### config.mk
export PLATFORM = ihp-sg13g2
export DESIGN_NAME = led_status_decoder
export DESIGN_NICKNAME = d
export VERILOG_FILES = /design/src/rtl/led_status_decoder_pkg.sv /design/src/rtl/led_status_decoder_pattern_decode.sv /design/src/rtl/led_status_decoder.sv
export SDC_FILE = /design/constraint.sdc
export NUM_CORES = 1
export LEC_CHECK = 0
export ABC_CLOCK_PERIOD_IN_PS = 4210
export BUFFER_PORTS_ARGS = -buffer_cell sg13g2_buf_2
export CORE_ASPECT_RATIO = 1.5
export CORE_MARGIN = 30
export CORE_UTILIZATION = 40
export DETAILED_ROUTE_END_ITERATION = 8
export SKIP_CTS_REPAIR_TIMING = 1
export SLEW_MARGIN = 20
export SYNTH_ARGS = -nofsm -noshare
export SYNTH_HDL_FRONTEND = slang
export SYNTH_HIERARCHICAL = 1
export SYNTH_SLANG_ARGS = --single-unit
### constraint.sdc
create_clock -name clk -period 4.21 [get_ports clk]
set_input_delay 0.842 -clock clk [delete_from_list [all_inputs] [get_ports clk]]
set_output_delay 0.842 -clock clk [all_outputs]
set_load 0.1 [all_outputs]
### src/rtl/led_status_decoder_pkg.sv
// Shared definitions for the LED status bus.
// Used by the producer top and by the receive-side decoder.
// Contents:
//   - producer state encodings;
//   - the four leds[7:4] pattern codes;
//   - err_code bit positions;
//   - lock FSM encodings;
//   - the legal-transition helper.
package led_status_decoder_pkg;

  typedef enum logic [1:0] {
    ST_IDLE    = 2'd0,
    ST_COUNT   = 2'd1,
    ST_DISPLAY = 2'd2,
    ST_RESET   = 2'd3
  } prod_state_e;

  localparam logic [3:0] PAT_IDLE    = 4'b0001;
  localparam logic [3:0] PAT_COUNT   = 4'b0011;
  localparam logic [3:0] PAT_DISPLAY = 4'b0111;
  localparam logic [3:0] PAT_RESET   = 4'b1111;

  localparam int ERR_BUS   = 0;
  localparam int ERR_SEQ   = 1;
  localparam int ERR_TRANS = 2;

  typedef enum logic [1:0] {
    LK_UNLOCKED = 2'd0,
    LK_LOCKING  = 2'd1,
    LK_LOCKED   = 2'd2
  } lock_e;

  // The producer cycles IDLE -> COUNT -> DISPLAY -> RESET_ST -> IDLE.
  // This is a +1 step in the 2-bit encoding, so the wrap back to IDLE comes for free.
  // Holding the current state is always legal.
  function automatic logic trans_ok(input logic [1:0] from_st,
                                    input logic [1:0] to_st);
    logic [1:0] step_st;
    step_st = from_st + 2'd1;
    return (to_st == from_st) || (to_st == step_st);
  endfunction

endpackage

### src/rtl/led_status_decoder_pattern_decode.sv
// led_pattern_decode: combinational decode of the leds[7:4] thermometer pattern.
// Ports:
//   pattern  in   4  leds[7:4] from the producer
//   valid    out  1  pattern is one of the four legal codes
//   state    out  2  producer state implied by the pattern
//                    (ST_IDLE when the pattern is not valid)
module led_pattern_decode
  import led_status_decoder_pkg::*;
(
  input  logic [3:0] pattern,
  output logic       valid,
  output logic [1:0] state
);

  always_comb begin
    valid = 1'b1;
    state = ST_IDLE;
    case (pattern)
      PAT_IDLE:    state = ST_IDLE;
      PAT_COUNT:   state = ST_COUNT;
      PAT_DISPLAY: state = ST_DISPLAY;
      PAT_RESET:   state = ST_RESET;
      default:     valid = 1'b0;
    endcase
  end

endmodule

### src/rtl/led_status_decoder.sv
// led_status_decoder: receive-side decoder for the LED status bus.
// Recovers the producer state and the 8-bit count from {leds, counter_out, state_out}.
// Checks bus consistency, count sequence and state transitions.
// Tracks lock status.
// Ports:
//   clk          in   1      rising-edge clock
//   reset        in   1      asynchronous active-low reset
//   in_valid     in   1      sample strobe
//   leds         in   8      {pattern[3:0], count[3:0]}
//   counter_out  in   4      producer count low nibble
//   state_out    in   2      producer state
//   clear        in   1      synchronous clear of err_code / err_count
//   dec_state    out  2      decoded state of the last accepted sample
//   count_est    out  8      reconstructed producer count
//   locked       out  1      lock FSM is LOCKED
//   err_pulse    out  1      one-cycle flag: the last sample had an error
//   err_code     out  3      sticky {transition, sequence, bus} error flags
//   err_count    out  ERR_W  saturating count of erroneous samples
module led_status_decoder
  import led_status_decoder_pkg::*;
#(
  parameter int LOCK_COUNT = 4,
  parameter int ERR_W      = 8
) (
  input  logic             clk,
  input  logic             reset,
  input  logic             in_valid,
  input  logic [7:0]       leds,
  input  logic [3:0]       counter_out,
  input  logic [1:0]       state_out,
  input  logic             clear,
  output logic [1:0]       dec_state,
  output logic [7:0]       count_est,
  output logic             locked,
  output logic             err_pulse,
  output logic [2:0]       err_code,
  output logic [ERR_W-1:0] err_count
);

  localparam int RUN_W = $clog2(LOCK_COUNT + 1);

  logic             pat_valid;
  logic [1:0]       pat_state;
  logic             quiet;
  logic [3:0]       nib;
  logic [3:0]       prev_nib;
  logic [2:0]       err_flags;
  logic             any_err;
  logic             nib_wrap;
  logic [3:0]       cnt_hi;
  logic [RUN_W-1:0] run_inc;

  logic [1:0]       dec_state_q, dec_state_d;
  logic [7:0]       count_est_q, count_est_d;
  logic             prev_valid_q, prev_valid_d;
  logic             err_pulse_q, err_pulse_d;
  logic [2:0]       err_code_q, err_code_d;
  logic [ERR_W-1:0] err_count_q, err_count_d;
  logic [RUN_W-1:0] run_q, run_d;
  lock_e            lock_q, lock_d;

  led_pattern_decode u_pattern_decode (
    .pattern (leds[7:4]),
    .valid   (pat_valid),
    .state   (pat_state)
  );

  // An all-zero bus means the producer is held in reset.
  // That is a resync point, not an error.
  assign quiet    = (leds == 8'h00) && (counter_out == 4'h0) && (state_out == 2'b00);
  assign nib      = leds[3:0];
  // The previous accepted nibble and state live in the output registers.
  assign prev_nib = count_est_q[3:0];

  assign err_flags[ERR_BUS]   = !quiet &&
                                (!pat_valid || (nib != counter_out) || (pat_state != state_out));
  assign err_flags[ERR_SEQ]   = prev_valid_q && !quiet &&
                                (nib != prev_nib) && (nib != prev_nib + 4'd1);
  assign err_flags[ERR_TRANS] = prev_valid_q && !quiet && pat_valid &&
                                !trans_ok(dec_state_q, pat_state);
  assign any_err = |err_flags;

  // High nibble restarts at 0 after a resync.
  // Otherwise it advances only on the 15 -> 0 rollover.
  assign nib_wrap = prev_valid_q && (prev_nib == 4'hF) && (nib == 4'h0);
  assign cnt_hi   = !prev_valid_q ? 4'h0 :
                    nib_wrap      ? count_est_q[7:4] + 4'd1 : count_est_q[7:4];
  assign run_inc  = run_q + 1'b1;

  always_comb begin
    dec_state_d  = dec_state_q;
    count_est_d  = count_est_q;
    prev_valid_d = prev_valid_q;
    err_pulse_d  = 1'b0;
    err_code_d   = err_code_q;
    err_count_d  = err_count_q;
    run_d        = run_q;
    lock_d       = lock_q;

    if (in_valid) begin
      err_pulse_d = any_err;

      // On a pattern error the state and count are unknown, so they hold.
      if (quiet) begin
        dec_state_d  = ST_IDLE;
        count_est_d  = 8'h00;
        prev_valid_d = 1'b0;
      end else if (pat_valid) begin
        dec_state_d  = pat_state;
        count_est_d  = {cnt_hi, nib};
        prev_valid_d = 1'b1;
      end

      if (quiet || any_err) begin
        lock_d = LK_UNLOCKED;
        run_d  = '0;
      end else begin
        case (lock_q)
          LK_UNLOCKED: begin
            run_d  = RUN_W'(1);
            lock_d = (LOCK_COUNT <= 1) ? LK_LOCKED : LK_LOCKING;
          end
          LK_LOCKING: begin
            run_d = run_inc;
            if (run_inc >= RUN_W'(LOCK_COUNT)) lock_d = LK_LOCKED;
          end
          LK_LOCKED: lock_d = LK_LOCKED;
          default: begin
            lock_d = LK_UNLOCKED;
            run_d  = '0;
          end
        endcase
      end
    end

    // clear overrides a same-cycle error.
    // err_pulse and the lock FSM still react to that error above.
    if (clear) begin
      err_code_d  = 3'b000;
      err_count_d = '0;
    end else if (in_valid && any_err) begin
      err_code_d = err_code_q | err_flags;
      if (err_count_q != {ERR_W{1'b1}}) err_count_d = err_count_q + 1'b1;
    end
  end

  always_ff @(posedge clk or negedge reset) begin
    if (!reset) begin
      dec_state_q  <= 2'b00;
      count_est_q  <= 8'h00;
      prev_valid_q <= 1'b0;
      err_pulse_q  <= 1'b0;
      err_code_q   <= 3'b000;
      err_count_q  <= '0;
      run_q        <= '0;
      lock_q       <= LK_UNLOCKED;
    end else begin
      dec_state_q  <= dec_state_d;
      count_est_q  <= count_est_d;
      prev_valid_q <= prev_valid_d;
      err_pulse_q  <= err_pulse_d;
      err_code_q   <= err_code_d;
      err_count_q  <= err_count_d;
      run_q        <= run_d;
      lock_q       <= lock_d;
    end
  end

  assign dec_state = dec_state_q;
  assign count_est = count_est_q;
  assign locked    = (lock_q == LK_LOCKED);
  assign err_pulse = err_pulse_q;
  assign err_code  = err_code_q;
  assign err_count = err_count_q;

endmodule
# After elaboration in Yosys (flattened, before gate mapping)
# Index checks and enable logic that the tools add are counted.
[word_totals] register_bits=28 wordCells=87 in_bits=18 out_inout_bits=23
[classes] eq_ne=17 add_sub_neg=5 order_cmp=1 muxes=21 bitwise=1 reduce_logical=33
[op_table] cell="2-to-1 mux 8 bit" n=5
[op_table] cell="!= test 4 bit" n=3
[op_table] cell="one-hot mux 2 bit (3 select lines)" n=2
[op_table] cell="logical AND 1 bit" n=11
[op_table] cell="2-to-1 mux 3 bit" n=3
[op_table] cell="one-hot mux 3 bit (3 select lines)" n=1
[op_table] cell="adder 4 x 1 -> 4 bit, second input constant" n=2
[op_table] cell="adder 8 x 1 -> 8 bit, second input constant" n=1
[op_table] cell="== test 4 bit, second input constant" n=2
[op_table] cell="logical NOT 4 bit" n=2
[op_table] cell="logical NOT 8 bit" n=1
[op_table] cell="2-to-1 mux 2 bit" n=4
[op_table] cell="2-to-1 mux 4 bit" n=2
[op_table] cell="!= test 8 bit, second input constant" n=1
[op_table] cell="AND reduction 2 bit" n=4
[op_table] cell="!= test 3 bit, second input constant" n=2
[op_table] cell="nonzero test 2 bit" n=3
[op_table] cell="== test 2 bit" n=2
[op_table] cell="== test 4 x 1 -> 1 bit, second input constant" n=1
[op_table] cell="== test 4 x 2 -> 1 bit, second input constant" n=1
[op_table] cell="== test 4 x 3 -> 1 bit, second input constant" n=1
[op_table] cell="logical NOT 2 bit" n=2
[op_table] cell="logical OR 1 bit" n=4
[op_table] cell="2-to-1 mux 1 bit" n=4
[op_table] cell="12 further kinds" n=14

# Longest topological paths before layout
# Gate-level depths: netlist of the first run.
[depth] word_depth=11 mapped_depth=10 mapped_depth_nobuf=9

# Hierarchy
# The synthesis of the first run kept the hierarchy.
[modules_own_cells] module="led_status_decoder" instances=1 area_per_inst_um2=2970.1 cells_each=186
[modules_own_cells] module="led_pattern_decode" instances=1 area_per_inst_um2=67.1 cells_each=8

# Worst setup path after synthesis of the first run
# Ideal clock, no wire load.
[synth_path] kind="input -> register" start="input leds[7]" end="register run_q[2]" stages=10 n_path_buf=1 setup_slack_ns=2.007 setup_time_ns=0.127 arrival_ns=2.077 required_time_ns=4.083 cell_sequence="or2_1 a21oi_1 xnor2_1 nand4_1 nor4_2 nand3_1 o21ai_1 buf_8 nand4_1 nand3_1"
[synth_lines] element="start: declaration" line_no="led_status_decoder.sv:28" rtl="input logic [7:0] leds,"
[synth_lines] element="== test 4 bit, or another cell as far along" line_no="led_status_decoder_pattern_decode.sv:18" rtl="case (pattern)"
[synth_lines] element="one-hot mux 2 bit (3 select lines) *" line_no="led_status_decoder_pattern_decode.sv:18"
[synth_lines] element="via pat_state[0]" line_no="led_status_decoder.sv:43" rtl="logic [1:0] pat_state;"
[synth_lines] element="== test 2 bit" line_no="led_status_decoder_pkg.sv:40" rtl="return (to_st == from_st) || (to_st == step_st);"
[synth_lines] element="logical OR 1 bit" line_no="led_status_decoder_pkg.sv:40"
[synth_lines] element="logical NOT 1 bit" line_no="led_status_decoder.sv:80" rtl="!trans_ok(dec_state_q, pat_state);"
[synth_lines] element="logical AND 1 bit" line_no="led_status_decoder.sv:79" rtl="assign err_flags[ERR_TRANS] = prev_valid_q && !quiet && pat_valid &&"
[synth_lines] element="OR reduction 3 bit *" line_no="led_status_decoder.sv:81" rtl="assign any_err = |err_flags;"
[synth_lines] element="logical OR 1 bit *" line_no="led_status_decoder.sv:114" rtl="if (quiet || any_err) begin"
[synth_lines] element="!= test 2 x 1 -> 1 bit (no line)"
[synth_lines] element="AND reduction 2 bit (no line)"
[synth_lines] element="end signal: assignment" line_no="led_status_decoder.sv:164" rtl="run_q <= run_d;"
[synth_lines] element="end: declaration" line_no="led_status_decoder.sv:59" rtl="logic [RUN_W-1:0] run_q, run_d;"
# The timed path passes the listed nets; every way through them passes the cells marked *.
# A chain may end at the register's enable or synchronous reset.

# Worst setup path after layout of the first run
[layout_path] start="input leds[6]" end="register run_q[2]"
# The elaborated chain is that of the path after synthesis.

==> impl_metrics.toml, run 1 <==
[drt]
vias = 1472
drc = 0
wl_um = 6210
wl_metal3_um = 2550
vias_per_cell = 6.03
wl_metal4_um = 128
wl_per_cell_um = 25.4
dr.pass1.iters = 4
final_antenna_net_count = 0
drtIter0Drc = 74
metal2_length_um = 3530

[cts]
clkSlewWorstSetupHoldPaths_ps = 50
clock_sinks = 28
cts_tree = "built"
htree_levels = 2
cts_buffer_depth = 2
cts-buffers-inserted = 5
root_buffer = "buf_4"
insertion_delay_ps = 200

[pwr]
powerDensity_nw_per_um2 = 171
p_leak_nw = 259
peakVddDrop_mv = 1.34

[yosys]
synthFlopType = "dfrbpq_1"
syn_area_per_cell_um2 = 15.7
yosys_register_bits = 28
synth_area_leaders = "dfrbpq_1 45%, nand2_1 5.5%, xnor2_1 4.8%, nor2_1 4.1%, o21ai_1 3.9%"
syn_inst = 194
yosys.area.top_type = "dfrbpq_1"
ys_top_cells_by_count = "28 x dfrbpq_1, 23 x nand2_1, 17 x nor2_1"
yosysMostFrequentCell = "dfrbpq_1"
synth.distinct_cells = 30
yosysTopAreaCellShare_pct = 45.2
ys_seq_area_share_pct = 45.2
synth_fp_nets = 212
netlist_area_um2 = 3040
synth_warnings = 4

[die]
nWellTaps = 0
die_x_um = 131
die_y_um = 167
io_pins = 41
start_util_pct = 40.7
core_um2 = 7470
dieArea_um2 = 21900
row_count = 28

[worst_setup_path]
slowest_stage = "o21ai_1"
critPathMaxStageDelay_ps = 300
critPathLaunchType = "primary input"
arrival_ps = 2530
crit_chain = "buf_2 > or2_1 > a21oi_1 > xnor2_1 > nand4_1 > nor4_2 > nand3_1 > o21ai_1 > buf_1 > nand4_1 > nand3_1"
required_ps = 4290
crit_fanout = 6
worstSetupPathType = "primary input to register"
worst_setup_path_end_kind = "register"

[final_layout]
area.growth.synth_to_final_pct = 14.8
final_area_um2 = 3490
insertedDiodeCount = 0
drive_gt1_share_pct = 20.1
nNetsFinal = 264
fin_util_pct = 46.7

[timing]
drv_slew = 0
fin_setup_tns_ps = 0
hold_viol = 0
setup_viol = 0
fanout_violations = 0
timing.slew.headroom_pct = 86.3
grt_setup_unrepaired = "no"
clock.fmax_mhz = 408
clock-skew-final_ps = 8.21
worstMarginPinSlew_ps = 344
layout_worst_path_cycle_share_pct = 58.2
fin_crit_ps = 2450

[global_route]
grt_pass1_wl_um = 9760
grt-ovfl-total = 0
grt_start_max_net_pins = 9
grt.total_usage_pct = 4.00
grt_antenna_before_repair = 0
grt_pass1_vias = 1509

[status]
status = "finished clean"

[place]
dpl_cell_area_um2 = 3410
dp_hpwl_um = 5040
portBuffers = 40
gp_congestion = 0.522

[job]
drv_cap = 0

[worst_hold_path]
hp-class = "register to register"
-- path summary, 6_finish.rpt --
path                            slack [ps]  cells past startpoint      endpoint         start
worst max-delay path                  1760                     11      run_q[2]       leds[6]
worst min-delay path                   290                      2   err_code[0]   err_code[0]
worst max register to register        2670                      8      run_q[2]  count_est[0]
worst min register to register         290                      2   err_code[0]   err_code[0]
max in group asynchronous             2780                      3  err_count[3]         reset
min in group asynchronous              890                      1  count_est[0]         reset
-- logic make-up after synthesis --
logic type	after synthesis	share of synthesized area, %
DFF	28	45.2
muxes	7	4.24
buffers and inverters	16	3.88
AOI/OAI and AO/OA	34	11.3
xor gates and xnor gates	17	8.12
and+or+nand+nor	92	27.3
-- worst max-delay path: cells and delay by family --
family	cells	cell delay (ps)
AO/OA/AOI/OAI	2	430
buffers and inverters	2	290
XOR/XNOR	1	120
AND/OR/NAND/NOR	6	830
-- cells in the final DEF (no fill, tap or decap) --
cell type	Yosys	final
nor3_2	1	1
a22oi_1	2	2
buf_2	0	40
a221oi_1	3	3
xnor2_1	10	10
and2_1	4	4
mux2_1	6	6
xor2_1	7	7
buf_4	1	5
nand4_1	7	7
nor2_2	1	1
and3_1	3	3
nor4_2	1	1
mux2_2	1	1
nor3_1	5	5
nand3b_1	2	2
inv_1	12	12
and4_1	1	1
nand3_1	9	9
nor4_1	5	5
or2_1	1	1
nand2_1	23	23
dfrbpq_1	28	28
o21ai_1	13	13
a21o_1	4	4
nand2b_1	5	5
buf_1	2	9
nor2_1	17	17
nor2b_1	7	7
a21oi_1	12	12
-- layer usage --
layer | share of wire, % | track usage (%)
Metal2 | 57 | 10.8
Metal5 | 0 | 0
Metal4 | 2.1 | 0
Metal3 | 41 | 5.76
-- sequential cells by signal, summed over array words and instances, names as in the netlist --
| register | count |
|---|---|
| count_est | 8 |
| err_count | 8 |
| err_code | 3 |
| run_q | 3 |
| dec_state | 2 |
| lock_q | 2 |
| err_pulse | 1 |
| prev_valid_q | 1 |
-- power breakdown --
part	switching, mW	internal, mW
Sequential	0.00937	0.372
Clock	0.0575	0.0441
Combinational	0.0818	0.0317
-- stage by stage --
step                setup WS [ps]  hold slack (ps)  total power, mW  cells
floorplan                    2010              272            0.468    194
global placement             1650              279            0.501    239
detailed placement           1540              275            0.502    239
CTS                          1760              292            0.602    244
global route                 1620              318            0.617    244
finish                       1760              285            0.597    244
-- layout make-up --
class / count / area, um^2
fillers: 474 / 3980
multi-input cells: 150 / 1550
repair buffers: 49 / 428
inverters: 12 / 65.3
clock buffers: 5 / 72.6
flip-flops and latches: 28 / 1370
No activity file was read; power rests on OpenSTA's default activity.
==> run 2: changes to the inputs <==
ABC_AREA = 1   (was not set)
ABC_CLOCK_PERIOD_IN_PS = 2400   (was 4210)
clock period = 2.4 ns   (was 4.21 ns; I/O delays follow)
==> impl_metrics.toml, run 2 <==
[yosys]
syn_inst = 231
syn_area_per_cell_um2 = 13.5
synth_warnings = 4
yosys.area.top_type = "dfrbpq_1"
netlist_area_um2 = 3120
synthFlopType = "dfrbpq_1"
synth_area_leaders = "dfrbpq_1 44%, nand2_1 11%, nor2_1 7.5%, a21oi_1 5.8%, o21ai_1 4.1%"
yosysTopAreaCellShare_pct = 44.0
ys_top_cells_by_count = "46 x nand2_1, 32 x nor2_1, 28 x dfrbpq_1"
synth_fp_nets = 249
yosysMostFrequentCell = "nand2_1"
yosys_register_bits = 28
synth.distinct_cells = 24
ys_seq_area_share_pct = 44.0

[drt]
vias = 1531
vias_per_cell = 5.47
wl_per_cell_um = 21.4
drc = 0
drtIter0Drc = 64
dr.pass1.iters = 4
final_antenna_net_count = 0
wl_um = 5990

[global_route]
grt.total_usage_pct = 3.98
grt_antenna_before_repair = 0
grt_pass1_wl_um = 9890
grt_pass1_vias = 1611
grt_start_max_net_pins = 9
grt-ovfl-total = 0

[timing]
grt_setup_unrepaired = "no"
worst_slack_ps = 690
fanout_violations = 0
fin_setup_tns_ps = 0
timing.slew.headroom_pct = 90.6
fin_crit_ps = 1710
clock.fmax_mhz = 585
clock-skew-final_ps = 8.97
hold_viol = 0
setup_viol = 0
drv_slew = 0
worstMarginPinSlew_ps = 235
hold_ws_ps = 288
layout_worst_path_cycle_share_pct = 71.2

[place]
dp_hpwl_um = 5110
gp_congestion = 0.507
dp_slack_ps = 486
dpl_cell_area_um2 = 3500
dp.cells = 275
portBuffers = 40

[cts]
insertion_delay_ps = 200
cts-buffers-inserted = 5
root_buffer = "buf_4"
clkSlewWorstSetupHoldPaths_ps = 50
clock_sinks = 28
cts_tree = "built"
htree_levels = 2
cts_buffer_depth = 2

[pwr]
clkPwrFrac_pct = 13.8
intPower_mw = 0.855
peakVddDrop_mv = 3.33
p_leak_nw = 260
p_seq_share_pct = 58.4
p_comb_share_pct = 27.8
powerDensity_nw_per_um2 = 346
p_total_mw = 1.24
swShare_pct = 30.8
p_sw_mw = 0.380

[job]
drv_cap = 0

[die]
row_count = 28
nWellTaps = 0
start_util_pct = 41.2
dieArea_um2 = 22200
die_x_um = 132
die_y_um = 168
io_pins = 41
core_um2 = 7570

[final_layout]
nFillCells = 487
drive_gt1_share_pct = 26.1
fin_util_pct = 47.2
finalNonFillerCells = 280
final_area_um2 = 3570
final_common_cell = "nand2_1"
area.growth.synth_to_final_pct = 14.6
nNetsFinal = 300
final_cell_mix = "46 x nand2_1, 40 x buf_2, 32 x nor2_1"
insertedDiodeCount = 0

[worst_setup_path]
arrival_ps = 1780
crit_fanout = 8
worstSetupPathType = "primary input to register"
worst_setup_path_end_kind = "register"
required_ps = 2470
critPathLaunchType = "primary input"

[status]
status = "finished clean"

[worst_hold_path]
hp-class = "register to register"
-- run 2: cell count changes in the layout (fill, tap and decap cells not counted), sizes merged, moves of 5 or more --
| cell | previous run | this run |
|---|---|---|
| a21oi | 12 | 20 |
| inv | 12 | 31 |
| mux2 | 7 | 2 |
| nand2 | 23 | 56 |
| nand4 | 7 | 1 |
| nor2 | 18 | 37 |
| nor4 | 6 | 0 |
-- run 2: path summary, 6_finish.rpt --
path | start | endpoint | slack, ps | cells past startpoint
max | leds[4] | err_count[5] | 690 | 16
max reg2reg | err_count[0] | err_count[0] | 980 | 15
min reg2reg | err_code[0] | err_code[0] | 290 | 2
min | err_code[0] | err_code[0] | 290 | 2
min in group asynchronous | reset | count_est[3] | 520 | 1
max in group asynchronous | reset | err_code[0] | 1310 | 3
-- run 2: cells by family (layout without fill, tap and decap cells) --
| logic type | Yosys count | in the layout | synth area share [%] |
|---|---|---|---|
| and+or+nand+nor | 123 | 123 | 33.0 |
| AOI/OAI and AO/OA | 34 | 34 | 9.90 |
| buffers and inverters | 33 | 82 | 6.76 |
| DFF | 28 | 28 | 44.0 |
| xor gates and xnor gates | 11 | 11 | 5.13 |
| muxes | 2 | 2 | 1.16 |
-- run 2: area by class of cell --
class / count / area, um^2 / area share (%)
multi-input cells: 170 / 1530 / 42.9
flip-flops and latches: 28 / 1370 / 38.4
repair buffers: 46 / 406 / 11.4
inverters: 31 / 187 / 5.23
clock buffers: 5 / 72.6 / 2.03
-- run 2: routing by layer --
layer | track usage (%) | vias to the layer above | wire (um)
Metal1 | - | 848 | -
Metal5 | 0 | - | 0
Metal2 | 10.7 | 669 | 3490
Metal3 | 5.76 | 14 | 2410
Metal4 | 0 | 0 | 91
-- run 2: power groups by stage --
stage / Clock [mW] / Combinational [mW] / Sequential (mW)
global route: 0.195 / 0.368 / 0.728
finish: 0.170 / 0.343 / 0.722
floorplan: 0 / 0.101 / 0.891
detailed placement: 0 / 0.348 / 0.731
global placement: 0 / 0.346 / 0.730
CTS: 0.177 / 0.349 / 0.722
-- run 2: worst max-delay path: stages --
cell and delay (ps):
buf_2 70, nand2_2 60, inv_2 30, nor2b_1 120, inv_1 70, nand2_1 50
nand2b_1 80, nand3_1 100, nor2_2 100, nor2_2 60, nand2_1 50, nand2_2 60
nor2b_2 90, buf_1 180, a21oi_1 100, nor2_1 80
==> run 3: changes to the inputs <==
ABC_CLOCK_PERIOD_IN_PS = 1800   (was 2400)
clock period = 1.8 ns   (was 2.4 ns; I/O delays follow)
==> impl_metrics.toml, run 3 (same netlist as run 2, synthesis figures left out) <==
[status]
status = "finished clean"

[worst_setup_path]
critPathMaxStageDelay_ps = 150
r2r_cells = 12
worst_setup_path_end_kind = "register"
arrival_ps = 1640
r2r_end = "err_count[2]"
r2r-start = "count_est[3]"
crit_chain = "buf_2 > nand2_2 > inv_2 > nor2b_1 > inv_1 > nand2_1 > nand2b_1 > nand3_1 > nor2_2 > nor2_2 > nand2_1 > nand2_2 > nor2b_2 > buf_1 > a21oi_1 > nor2_1"
reg2reg_slack_ps = 420
crit_fanout = 6
slowest_stage = "nor2b_2"
critPathLaunchType = "primary input"
worstSetupPathType = "primary input to register"
required_ps = 1870

[pwr]
p_leak_nw = 254
powerDensity_nw_per_um2 = 459
peakVddDrop_mv = 3.80
p_total_mw = 1.64

[global_route]
grt_pass1_wl_um = 9800
grt_start_max_net_pins = 9
grt_pass1_vias = 1613
grt-ovfl-total = 0
grt_antenna_before_repair = 0
grt.total_usage_pct = 3.87

[drt]
drc = 0
vias_per_cell = 5.32
final_antenna_net_count = 0
vias = 1494
wl_per_cell_um = 21.0
drtIter0Drc = 61
wl_um = 5910
dr.pass1.iters = 4

[final_layout]
nNetsFinal = 301
final_area_um2 = 3580
insertedDiodeCount = 0
finalNonFillerCells = 281
final_common_cell = "nand2_1"
multi_input_area_um2 = 1530
drive_gt1_share_pct = 26.3
area.growth.synth_to_final_pct = 14.9
regArea_um2 = 1370
final_cell_mix = "46 x nand2_1, 41 x buf_2, 32 x nor2_1"
fin_util_pct = 47.3
nFillCells = 509

[die]
die_x_um = 132
nWellTaps = 0
io_pins = 41
row_count = 28
start_util_pct = 41.2
core_um2 = 7570
dieArea_um2 = 22200
die_y_um = 168

[timing]
hold_viol = 0
worstMarginPinSlew_ps = 224
clock-skew-final_ps = 6.59
fanout_violations = 0
drv_slew = 0
setup_viol = 0
timing.slew.headroom_pct = 91.1
fin_crit_ps = 1570
fin_setup_tns_ps = 0
grt_setup_unrepaired = "no"
layout_worst_path_cycle_share_pct = 87.2
clock.fmax_mhz = 637

[cts]
clock_sinks = 28
htree_levels = 2
insertion_delay_ps = 190
cts_buffer_depth = 2
clkSlewWorstSetupHoldPaths_ps = 50
cts_tree = "built"
cts-buffers-inserted = 5
root_buffer = "buf_4"

[place]
dp.cells = 276
portBuffers = 40
dpl_cell_area_um2 = 3510
gp_congestion = 0.508
dp_hpwl_um = 5070

[job]
drv_cap = 0

[worst_hold_path]
hp-class = "register to register"
hold_depth = 2
min_from = "err_code[0]"
whs_endpoint = "err_code[0]"
-- run 3: cell type report --
type                            count  share of cell area, %
Timing Repair Buffer               47                   11.6
Multi-Input combinational cell    170                   42.8
Inverter                           31                   5.22
Sequential cell                    28                   38.3
Clock buffer                        5                   2.03
-- run 3: worst max path at each step --
stage,from,endpoint,slack (ps)
after floorplan,err_count[0],err_count[0],190
after global placement,leds[4],err_count[1],50
after detailed placement,leds[4],err_count[2],20
after CTS,leds[4],err_count[2],230
after global routing,leds[4],err_count[3],80
final,leds[4],err_count[2],230
-- run 3: metal layers --
layer	global-route usage, %	up-vias	routed length, um
Metal1	-	854	-
Metal2	10.5	627	3430
Metal5	0	-	0
Metal4	0	0	87
Metal3	5.57	13	2390
-- run 3: critical path: cells and delay by family --
kind / cells / cell delay [ps]
AND/OR/NAND/NOR: 11 / 880
buffers and inverters: 4 / 310
AO/OA/AOI/OAI: 1 / 80
-- run 3: where the power goes --
group,internal [mW],switching (mW)
Combinational,0.111,0.347
Clock,0.103,0.121
Sequential,0.927,0.0350
-- run 3: metrics by stage --
step | hold slack, ps | setup slack [ps]
after floorplan | 282 | 190
after global placement | 281 | 49.9
after detailed placement | 278 | 22.2
after CTS | 293 | 226
after global routing | 314 | 79.2
final | 286 | 230
